**src/rtl/uart_tx_arbiter.sv**
```systemverilog
`default_nettype none
// ============================================================================
// Module      : uart_tx_arbiter
// Description : Two-requester round-robin arbiter feeding a shared UART
//               transmitter, with one-entry holding slots and busy timeout.
// Revision    : 1.0 - initial release
// ============================================================================
module uart_tx_arbiter #(
  parameter int DATA_WIDTH   = 8,
  parameter int BUSY_TIMEOUT = 16
) (
  input  logic                  clk,
  input  logic                  reset,
  input  logic                  req0_valid,
  input  logic [DATA_WIDTH-1:0] req0_data,
  output logic                  req0_ready,
  input  logic                  req1_valid,
  input  logic [DATA_WIDTH-1:0] req1_data,
  output logic                  req1_ready,
  output logic [DATA_WIDTH-1:0] tx_data_out,
  output logic                  tx_strobe_start,
  input  logic                  tx_strobe_busy,
  output logic                  grant_id,
  output logic                  arb_busy,
  output logic                  timeout_err
);

  localparam int c_CNT_W = $clog2(BUSY_TIMEOUT) + 1;
  localparam logic [c_CNT_W-1:0] c_CNT_LAST = c_CNT_W'(BUSY_TIMEOUT - 1);
  localparam logic [c_CNT_W-1:0] c_CNT_ONE  = c_CNT_W'(1);

  localparam logic [1:0] c_IDLE      = 2'd0;
  localparam logic [1:0] c_START     = 2'd1;
  localparam logic [1:0] c_WAIT_BUSY = 2'd2;
  localparam logic [1:0] c_WAIT_DONE = 2'd3;

  logic [1:0]            r_state;
  logic                  r_pend0;
  logic                  r_pend1;
  logic [DATA_WIDTH-1:0] r_data0;
  logic [DATA_WIDTH-1:0] r_data1;
  logic [DATA_WIDTH-1:0] r_tx_data;
  logic                  r_grant;
  logic [c_CNT_W-1:0]    r_cnt;
  logic                  r_timeout;

  logic w_grant;
  logic w_pick1;

  // On a tie the requester that did not win last time goes next.
  assign w_grant = (r_state == c_IDLE) && (r_pend0 || r_pend1);
  assign w_pick1 = r_pend1 && (!r_pend0 || !r_grant);

  always_ff @(posedge clk) begin
    if (!reset) begin
      r_state   <= c_IDLE;
      r_pend0   <= 1'b0;
      r_pend1   <= 1'b0;
      r_data0   <= '0;
      r_data1   <= '0;
      r_tx_data <= '0;
      r_grant   <= 1'b1;
      r_cnt     <= '0;
      r_timeout <= 1'b0;
    end else begin
      // Holding slots: a grant empties the winner, an empty slot takes a byte.
      if (w_grant && !w_pick1) begin
        r_pend0 <= 1'b0;
      end else if (req0_valid && !r_pend0) begin
        r_pend0 <= 1'b1;
        r_data0 <= req0_data;
      end

      if (w_grant && w_pick1) begin
        r_pend1 <= 1'b0;
      end else if (req1_valid && !r_pend1) begin
        r_pend1 <= 1'b1;
        r_data1 <= req1_data;
      end

      case (r_state)
        c_IDLE: begin
          if (w_grant) begin
            r_tx_data <= w_pick1 ? r_data1 : r_data0;
            r_grant   <= w_pick1;
            r_state   <= c_START;
          end
        end
        c_START: begin
          r_cnt   <= '0;
          r_state <= c_WAIT_BUSY;
        end
        c_WAIT_BUSY: begin
          if (tx_strobe_busy) begin
            r_state <= c_WAIT_DONE;
          end else if (r_cnt == c_CNT_LAST) begin
            r_timeout <= 1'b1;
            r_state   <= c_IDLE;
          end else begin
            r_cnt <= r_cnt + c_CNT_ONE;
          end
        end
        c_WAIT_DONE: begin
          if (!tx_strobe_busy) begin
            r_state <= c_IDLE;
          end
        end
        default: r_state <= c_IDLE;
      endcase
    end
  end

  assign req0_ready      = !r_pend0;
  assign req1_ready      = !r_pend1;
  assign tx_data_out     = r_tx_data;
  assign tx_strobe_start = (r_state == c_START);
  assign grant_id        = r_grant;
  assign arb_busy        = (r_state != c_IDLE);
  assign timeout_err     = r_timeout;

endmodule
`default_nettype wire

```
**config.mk**
```make
export PLATFORM = asap7
export DESIGN_NAME = uart_tx_arbiter
export DESIGN_NICKNAME = d
export VERILOG_FILES = /design/src/rtl/uart_tx_arbiter.sv
export SDC_FILE = /design/constraint.sdc
export NUM_CORES = 1
export LEC_CHECK = 0
export BUFFER_PORTS_ARGS = -buffer_cell BUFx2_ASAP7_75t_R
export CORE_ASPECT_RATIO = 2
export CORE_MARGIN = 1.5
export CORE_UTILIZATION = 25
export CORNER = TC
export DETAILED_ROUTE_END_ITERATION = 10
export PLACE_DENSITY = 0.44
export SYNTH_ARGS = -nofsm -noshare
export SYNTH_HDL_FRONTEND = slang
export SYNTH_SLANG_ARGS = --single-unit
```
**constraint.sdc**
```tcl
# times in ps, capacitances in fF
create_clock -name clk -period 265 [get_ports clk]
set_input_delay 0 -clock clk [delete_from_list [all_inputs] [get_ports clk]]
set_output_delay 0 -clock clk [all_outputs]
set_load 2 [all_outputs]
```
Word-level counts from Yosys, hierarchy flattened
Index checks and enable logic that the tools add are counted.

operators by class
  $add $sub $neg = 1
  equality and inequality tests = 9
  muxes and demuxes = 9
  bitwise operators = 4
  reduce and logical (&&, ||, !) cells = 23

operators with widths
  kind                   count
  $mux W5                2
  $pmux W5 S2            1
  $reduce_and A3 Y1      3
  $mux W2                4
  $mux W8                1
  $ne A2 B2 Y1 const B   4
  $pmux W2 S4            1
  $logic_and A1 B1 Y1    6
  $reduce_and A2 Y1      3
  $add A5 B1 Y5 const B  1
  $eq A5 B4 Y1 const B   1
  $eq A2 B2 Y1 const B   2
  $logic_not A1 Y1       4
  $not A1 Y1             4
  $reduce_bool A2 Y1     2
  $reduce_or A2 Y1       2
  $ne A3 B3 Y1 const B   1
  $eq A2 B1 Y1 const B   1
  $logic_not A2 Y1       1
  $logic_or A1 B1 Y1     2

storage, ports and cells
  register bits = 35
  bits of input ports = 21
  word-level logic and storage cells = 55

Longest topological paths before layout
Gate-level depths: netlist of the first run.

  depth after elaboration = 7
  depth in mapped cells = 6
  gate-level depth less buffers = 5

Worst setup path after synthesis of the first run
OpenSTA, ideal clock, no wires.

  path type = register to register
  start = reg r_pend0
  end = reg r_tx_data[7], in the netlist tx_data_out[7]
  setup time = 21.0 ps
  data arrival time = 231.2 ps
  path slack = 12.8 ps
  stages on the path, launching flop included = 6
  cell sequence = DFFHQNx1 -> NOR2x1 -> NOR2x2 -> OR3x1 -> OA211x2 -> NOR2x1

on the way
  word-level cells in the longest chain between the ends = 4

ends and longest elaborated chain
  element                   line  source
  start: declaration        38    logic r_pend0;
  start signal: assignment  57    r_pend0 <= 1'b0;
  start signal: assignment  68    r_pend0 <= 1'b0;
  start signal: assignment  70    r_pend0 <= 1'b1;
  $logic_not A1 Y1          52    assign w_pick1 = r_pend1 && (!r_pend0 || !r_grant);
  $logic_or A1 B1 Y1        52
  $logic_and A1 B1 Y1       52
  $mux W8                   84    r_tx_data <= w_pick1 ? r_data1 : r_data0;
  end signal: assignment    84
  end: declaration          42    logic [DATA_WIDTH-1:0] r_tx_data;

Several ways; a longest one is shown, not always the timed one.
A chain may end at the register's enable or synchronous reset.

Worst setup path in the final report of the first run
  start = reg r_cnt[2]
  end = reg r_cnt[2]

on the way
  word-level cells in the longest chain between the ends = 4

ends and longest elaborated chain
  element                   line  source
  start: declaration        44    logic [c_CNT_W-1:0] r_cnt;
  start signal: assignment  100   r_cnt <= r_cnt + c_CNT_ONE;
  $add A5 B1 Y5             100
  $mux W5                   96    end else if (r_cnt == c_CNT_LAST) begin
  $mux W5                   94    if (tx_strobe_busy) begin
  $pmux W5 S2               81    case (r_state)

Several ways; a longest one is shown, not always the timed one. The select of a mux whose other input is x is not followed.

==> impl_metrics.toml, run 1 <==
[critical_path]
worstPathCellList = "OR3x2, OR3x1, AO21x1, BUFx3, NAND2x1, AOI221x1"
path_class = "flip-flop to flip-flop"
worst-path-max-fanout = 5
r2r_start = "r_cnt[2]"
slowest_stage = "DFFHQNx1"
worst-r2r-setup-slack_ps = 29
arrival_ps = 286
crit_required_ps = 316
cp-start-kind = "flip-flop"
crit_path_end_kind = "flip-flop"
reg2reg_depth = 6
critPathLaunch = "r_cnt[2]"
slowest_delay_ps = 59
r2r_end = "r_cnt[2]"

[die]
die_width_um = 9.72
initial_utilization_pct = 25.5
die_y_um = 16.4
num_io_pins = 35
rows = 49
die_area_sq_um = 160
coreArea_sq_um = 88.6

[clocking]
clock_sinks = 35
clkTransAtPathRegs_ps = 22
postCtsHoldBufs = 36
clk_latency_ps = 55
cts_max_path_buffers = 2
cts-resized-gates = 0
htreeDepth = 2
cts_buffers = 5
root_buffer = "BUFx4"
cts_tree = "built"
cts_setup_buffers = 0

[run]
cap_violations = 0

[finish]
stdcell_area_sq_um = 31.7
final_core_util_pct = 35.7
diodes = 0
drive_gt1_share_pct = 51.0
nets = 269
fill_cells = 488
seqCellArea_sq_um = 10.2
syn2layout_area_growth_pct = 40.3
multiInputGateArea_sq_um = 10.7

[synthesis]
avgSynthCellArea_sq_um = 0.134
syn_nets = 189
ys_warn_count = 1
synth.distinct_cells = 22
synthMostInstantiatedCell = "DFFHQNx1"
synth_top_area_cell = "DFFHQNx1"
synth_common_cells = "35 x DFFHQNx1, 28 x NAND2x1, 24 x OA211x2, 21 x INVx1, 12 x OR3x1"
synth_area_leaders = "DFFHQNx1 45%, OA211x2 12%, NAND2x1 11%, OAI21x1 4.7%, OR3x1 4.7%"
yosys_register_bits = 35
synth.yosys.seq_area_share_pct = 45.2
synthArstFlopShare_pct = 0
yosys.area.top_type_share_pct = 45.2
netlist_area_sq_um = 22.6
ys.flop_type = "DFFHQNx1"
syn_inst = 168

[sta]
relSlewSlack_pct = 71.1
final.setup.tns_ps = 0
clock_skew_ps = 2.88
whs_ps = 0.328
worstMarginPinSlew_ps = 92.4
rsz0062_at_grt = "false"
max_freq_mhz = 4240
finalCriticalPeriod_ps = 236
hold_viol = 0
min_period_over_period_pct = 89.0
maxSlewViolCount = 0
setup_violations = 0

[drt]
drt-pass1-iter-count = 2
drc = 0
drt-initial-drc-count = 13
num_vias = 1702
viasPerCell = 4.90
routedWlPerCell_um = 1.45
totalWireLength_um = 502
final_antenna_net_count = 0

[pwr]
powerDensity_nw_per_um2 = 13300
vdd_drop_max_mv = 2.58
p_leak_nw = 25.7

[place]
port_buffers = 34
gp_congestion = 0.515
placed_area_sq_um = 28.2
dpl.hpwl_um = 388

[global_route]
grt_pass1_vias = 1766
grt_start_max_net_pins = 29
overflow = 0
grt_use_total_pct = 4.12
grt_pass1_wl_um = 817

[worst_hold_path]
worstHoldStart = "reset"
hold_path.class = "input port to flip-flop"
hold_depth = 2
holdPathEnd = "r_cnt[1]"

[status]
status = "completed"
==> worst max-delay path by stage <==
stage,end,slack (ps),cells past startpoint
2_1_floorplan,tx_data_out[7],13,5
3_3_place_gp,r_cnt[2],33,6
3_5_place_dp,r_cnt[2],33,6
4_1_cts,r_cnt[2],29,6
5_1_grt,r_cnt[2],23,6
6_report,r_cnt[2],29,6
==> metal layers <==
metal / wire [um] / part of all wire (%) / track usage (%) / up-vias
M2: 170 / 34 / 6.83 / 893
M7: 0 / 0 / 0 / -
M3: 276 / 55 / 9.44 / 56
M6: 0 / 0 / 0 / 0
M4: 22 / 4.4 / 1.12 / 23
M1: - / - / - / 730
M5: 32 / 6.4 / 2.51 / 0
==> metrics by stage <==
step	worst slack [ps]	total power [mW]	instances
final	29.2	0.422	347
after global routing	23.4	0.438	347
after CTS	28.8	0.427	347
after detailed placement	33.2	0.317	303
after global placement	33.1	0.317	303
after floorplan	12.8	0.286	168
==> cells in the final DEF, fill, tap and decap left out, types with 2 or more instances in the layout <==
cell type and count:
AND2x2 2, AO21x1 4, AOI211x1 2, AOI21x1 2, BUFx2 71, BUFx3 12
BUFx4 5, BUFx4f 2, DFFHQNx1 35, INVx1 21, NAND2x1 28, NOR2x1 5
OA211x2 24, OA21x2 7, OAI21x1 9, OR3x1 12
==> flip-flops by register name, summed over array words and instances, names as in the netlist <==
| register | count |
|---|---|
| timeout_err | 1 |
| r_state | 2 |
| r_data1 | 8 |
| r_data0 | 8 |
| tx_data_out | 8 |
| r_pend1 | 1 |
| grant_id | 1 |
| r_pend0 | 1 |
| r_cnt | 5 |
==> cell families (layout without fill, tap and decap cells) <==
| logic type | after synthesis | count (layout) | share of synthesized area (%) |
|---|---|---|---|
| buffers and inverters | 30 | 111 | 7.30 |
| AOI/OAI and AO/OA | 49 | 49 | 25.3 |
| and+or+nand+nor | 54 | 54 | 22.2 |
| DFF | 35 | 35 | 45.2 |
==> where the power goes <==
| part | internal [mW] | switching [mW] | total, mW |
|---|---|---|---|
| clock network | 0.0515 | 0.0523 | 0.104 |
| registers | 0.182 | 0.0145 | 0.197 |
| logic | 0.0612 | 0.0596 | 0.121 |
==> critical path, delay by kind of cell, from the launching register on <==
kind	cells	cell delay (ps)
AOI/OAI and AO/OA	2	50
buffers and inverters	1	29
DFF	1	59
and+or+nand+nor	3	93
==> area by class of cell <==
class                           count  share of cell area [%]
Inverter                           21                    2.90
Clock buffer                        8                    2.58
Multi-Input combinational cell    103                    33.8
Sequential cell                    35                    32.2
Tap cell                           98                    9.02
Timing Repair Buffer               82                    19.4
Power figures use the tool's default switching activity.
==> run 2: changes to the inputs <==
==> constraint.sdc (replaced) <==
# times in ps, capacitances in fF
create_clock -name clk -period 265 [get_ports clk]
set_input_delay 13.25 -clock clk [delete_from_list [all_inputs] [get_ports clk]]
set_output_delay 13.25 -clock clk [all_outputs]
set_load 2 [all_outputs]
==> run 2 against run 1 <==
Net effect:
- critical path depth is the same
- fmax fell by 0.15%
- critical endpoint unchanged
- global-route usage is essentially flat
- largest cell class unchanged
==> impl_metrics.toml, run 2 (synthesis gave the netlist of run 1 again) <==
[status]
status = "completed"

[sta]
rsz0062_at_grt = "false"
min_period_over_period_pct = 89.1
max_freq_mhz = 4240
setup_violations = 0
relSlewSlack_pct = 71.2
clock_skew_ps = 2.80
finalCriticalPeriod_ps = 236
hold_viol = 0
maxSlewViolCount = 0
worstMarginPinSlew_ps = 92.1
final.setup.tns_ps = 0

[worst_hold_path]
hold_path.class = "input port to flip-flop"

[pwr]
power_frac_comb_pct = 28.0
power_frac_clock_pct = 24.8
switchingPower_mw = 0.125
p_leak_nw = 24.5
vdd_drop_max_mv = 2.62
powerDensity_nw_per_um2 = 13700
internal-power_mw = 0.292
swShare_pct = 30.0
power_frac_seq_pct = 47.2

[global_route]
grt_start_max_net_pins = 29
grt_pass1_wl_um = 801
grt_pass1_vias = 1697
grt_use_total_pct = 4.07
overflow = 0

[critical_path]
worstPathCellList = "OR3x2, OR3x1, AO21x1, BUFx3, NAND2x1, AOI221x1"
arrival_ps = 287
crit_path_end_kind = "flip-flop"
slowest_stage = "DFFHQNx1"
cp-start-kind = "flip-flop"
path_class = "flip-flop to flip-flop"
crit_required_ps = 316
cp_top_family = "simple AND/OR/NAND/NOR gates"
worst-path-max-fanout = 5
path_buf_inv = 1
slowest_delay_ps = 59

[finish]
stdcell_area_sq_um = 30.4
diodes = 0
nets = 252
mostFrequentLayoutCell = "BUFx2"
final_core_util_pct = 34.3
syn2layout_area_growth_pct = 34.8
fill_cells = 480
layout_common_cells = "54 x BUFx2, 35 x DFFHQNx1, 28 x NAND2x1, 24 x OA211x2, 21 x INVx1"
drive_gt1_share_pct = 47.4

[drt]
viasPerCell = 4.94
final_antenna_net_count = 0
wl_m2_um = 168
drt-initial-drc-count = 13
drt-pass1-iter-count = 2
drc = 0
totalWireLength_um = 496
m4_length_um = 23
routedWlPerCell_um = 1.50
num_vias = 1629
wl_m3_um = 271

[clocking]
cts-resized-gates = 0
cts_max_path_buffers = 2
clkTransAtPathRegs_ps = 21
cts_tree = "built"
postCtsHoldBufs = 19
clk_latency_ps = 55
root_buffer = "BUFx4"
cts_buffers = 5
cts_setup_buffers = 0
htreeDepth = 2
clock_sinks = 35

[place]
placed_area_sq_um = 28.2
dpl.hpwl_um = 388
gp_congestion = 0.515
port_buffers = 34

[die]
die_y_um = 16.4
coreArea_sq_um = 88.6
initial_utilization_pct = 25.5
die_width_um = 9.72
num_io_pins = 35
die_area_sq_um = 160
rows = 49

[run]
cap_violations = 0
[run 2: changes by cell type in the layout (fill, tap and decap cells not counted), sizes merged]
cell,delta
BUF,-17
[run 2: power groups by stage]
stage                     clock network, mW  logic [mW]  registers, mW
after floorplan                           0      0.0818          0.204
final                                 0.103       0.117          0.197
after CTS                             0.107       0.118          0.197
after detailed placement                  0       0.113          0.204
after global placement                    0       0.113          0.204
after global routing                  0.112       0.124          0.198
[run 2: path summary, 6_finish.rpt]
kind                   start       end  slack [ps]  cells past startpoint
setup / recovery    r_cnt[2]  r_cnt[2]          29                      6
hold reg to reg     r_cnt[4]  r_cnt[4]          57                      1
hold / removal    req1_valid   r_pend1           2                      4
setup reg to reg    r_cnt[2]  r_cnt[2]          29                      6
[run 2: final cells by class]
cell class | instances | area, sq um | share of cell area, %
multi-input cells | 103 | 10.7 | 35.2
flip-flops and latches | 35 | 10.2 | 33.5
repair buffers | 65 | 4.91 | 16.1
well taps | 98 | 2.86 | 9.39
inverters | 21 | 0.919 | 3.02
clock buffers | 8 | 0.816 | 2.68
[run 2: through the flow]
| stage | instances | hold WS (ps) | setup WS [ps] | power, mW |
|---|---|---|---|---|
| CTS | 330 | 1.17 | 28.8 | 0.423 |
| global route | 330 | 1.79 | 23.4 | 0.434 |
| detailed placement | 303 | 46.5 | 33.2 | 0.317 |
| global placement | 303 | 45.8 | 33.1 | 0.317 |
| finish | 330 | 2.09 | 28.9 | 0.417 |
| floorplan | 168 | 23.5 | 12.8 | 0.286 |
[run 2: tightest hold or removal path, stage by stage]
cell and delay (ps):
BUFx2 15, BUFx2 19, INVx1 9, AOI211x1 15
[run 2: layer usage]
| metal | GRT usage [%] | vias up | share of wire [%] |
|---|---|---|---|
| M4 | 1.19 | 23 | 4.6 |
| M3 | 9.25 | 58 | 55 |
| M1 | - | 696 | - |
| M6 | 0 | 0 | 0 |
| M2 | 6.74 | 852 | 34 |
| M7 | 0 | - | 0 |
| M5 | 2.51 | 0 | 6.5 |
==> run 3: changes to the inputs <==
--- a/config.mk
+++ b/config.mk
@@ -5,11 +5,12 @@
 export SDC_FILE = /design/constraint.sdc
 export NUM_CORES = 1
 export LEC_CHECK = 0
-export BUFFER_PORTS_ARGS = -buffer_cell BUFx2_ASAP7_75t_R
+export BUFFER_PORTS_ARGS = -buffer_cell BUFx4_ASAP7_75t_R
 export CORE_ASPECT_RATIO = 2
 export CORE_MARGIN = 1.5
 export CORE_UTILIZATION = 25
 export CORNER = TC
+export CTS_CLUSTER_SIZE = 14
 export DETAILED_ROUTE_END_ITERATION = 10
 export PLACE_DENSITY = 0.44
 export SYNTH_ARGS = -nofsm -noshare
==> run 3 against run 2 <==
Net effect:
- fmax shrank 6.5%
- flip-flop and latch count unchanged
- highest routed layer unchanged
- critical path type unchanged
- total power decreased by 1.3%
==> impl_metrics.toml, run 3 (synthesis gave the netlist of run 1 again) <==
[critical_path]
crit_path_end_kind = "flip-flop"
cp-start-kind = "flip-flop"
worst-path-max-fanout = 6
cp_top_family = "simple AND/OR/NAND/NOR gates"
path_class = "flip-flop to flip-flop"
path_buf_inv = 0
worstPathCellList = "OR3x2, OR3x1, AO21x1, AND5x1, OA21x2"
slowest_delay_ps = 69
arrival_ps = 307
crit_required_ps = 319
slowest_stage = "DFFHQNx1"

[sta]
final.setup.tns_ps = 0
finalCriticalPeriod_ps = 253
relSlewSlack_pct = 71.3
rsz0062_at_grt = "false"
min_period_over_period_pct = 95.3
maxSlewViolCount = 0
worstMarginPinSlew_ps = 91.8
setup_violations = 0
clock_skew_ps = 3.33
hold_viol = 0
max_freq_mhz = 3960

[die]
initial_utilization_pct = 25.5
coreArea_sq_um = 88.6
num_io_pins = 35
die_y_um = 16.4
rows = 49
die_area_sq_um = 160
die_width_um = 9.72

[clocking]
cts_tree = "built"
postCtsHoldBufs = 17
clk_latency_ps = 55
clkTransAtPathRegs_ps = 21
cts_max_path_buffers = 2
cts-resized-gates = 0
root_buffer = "BUFx4"
htreeDepth = 2
cts_buffers = 5
clock_sinks = 35
cts_setup_buffers = 0

[drt]
m4_length_um = 22
drt-pass1-iter-count = 2
num_vias = 1661
drc = 0
wl_m3_um = 260
routedWlPerCell_um = 1.53
totalWireLength_um = 499
viasPerCell = 5.10
drt-initial-drc-count = 17
wl_m2_um = 178
final_antenna_net_count = 0

[pwr]
p_leak_nw = 26.1
powerDensity_nw_per_um2 = 13300
vdd_drop_max_mv = 2.33

[run]
cap_violations = 0

[global_route]
grtUsagem3_pct = 8.54
grtUsagem2_pct = 6.98
grt_use_total_pct = 4.00
use_m4_pct = 1.17
grt_pass1_vias = 1636
overflow = 0
grt_start_max_net_pins = 29
grt.busiest_layer = "M3"
grt_pass1_wl_um = 787

[finish]
mostFrequentLayoutCell = "BUFx4"
syn2layout_area_growth_pct = 37.5
diodes = 0
layout_common_cells = "39 x BUFx4, 35 x DFFHQNx1, 28 x NAND2x1, 24 x OA211x2, 21 x INVx1"
fill_cells = 474
seqCellArea_sq_um = 10.2
multiInputGateArea_sq_um = 10.7
stdcell_area_sq_um = 31.0
final_core_util_pct = 35.0
nets = 249
drive_gt1_share_pct = 46.5
fin_cells = 326

[place]
dp.cells = 302
port_buffers = 34
placed_area_sq_um = 29.1
dpl.hpwl_um = 388
gp_congestion = 0.537

[status]
status = "completed"

[worst_hold_path]
hold_path.class = "input port to flip-flop"
-- run 3: final timing paths --
| path | slack (ps) | start | cells after the start | endpoint |
|---|---|---|---|---|
| worst max-delay path | 12 | r_cnt[0] | 5 | r_cnt[1] |
| worst min-delay path | 6 | req0_valid | 3 | r_pend0 |
| worst max register to register | 12 | r_cnt[0] | 5 | r_cnt[1] |
| worst min register to register | 58 | r_cnt[4] | 1 | r_cnt[4] |
-- run 3: per-layer routing --
| metal | up-vias | share of wire (%) |
|---|---|---|
| M7 | - | 0 |
| M6 | 0 | 0 |
| M5 | 0 | 7.6 |
| M4 | 32 | 4.4 |
| M3 | 67 | 52 |
| M2 | 873 | 36 |
| M1 | 689 | - |
-- run 3: tightest hold or removal path, cell delays in order --
cell and delay (ps):
BUFx4 23, OA21x2 23, OA21x2 16
-- run 3: final cells by class --
| type | instances | share of cell area (%) |
|---|---|---|
| clock inverters | 1 | 0.235 |
| well taps | 98 | 9.21 |
| repair buffers | 62 | 18.3 |
| multi-input cells | 103 | 34.5 |
| clock buffers | 6 | 1.88 |
| flip-flops and latches | 35 | 32.9 |
| inverters | 21 | 2.96 |
-- run 3: per-stage QoR --
stage	setup WS, ps	hold slack (ps)	total power [mW]
3_3_place_gp	17.3	51.5	0.326
4_1_cts	14.4	4.27	0.418
3_5_place_dp	16.9	51.5	0.325
5_1_grt	6.52	3.36	0.428
2_1_floorplan	12.8	23.5	0.286
6_report	12.4	6.17	0.412
-- run 3: where the power goes --
group	leakage [nW]	internal [mW]	total, mW	switching (mW)
Sequential	7.86	0.182	0.197	0.0148
Combinational	17.5	0.0665	0.124	0.0577
Clock	0.742	0.0394	0.0903	0.0509
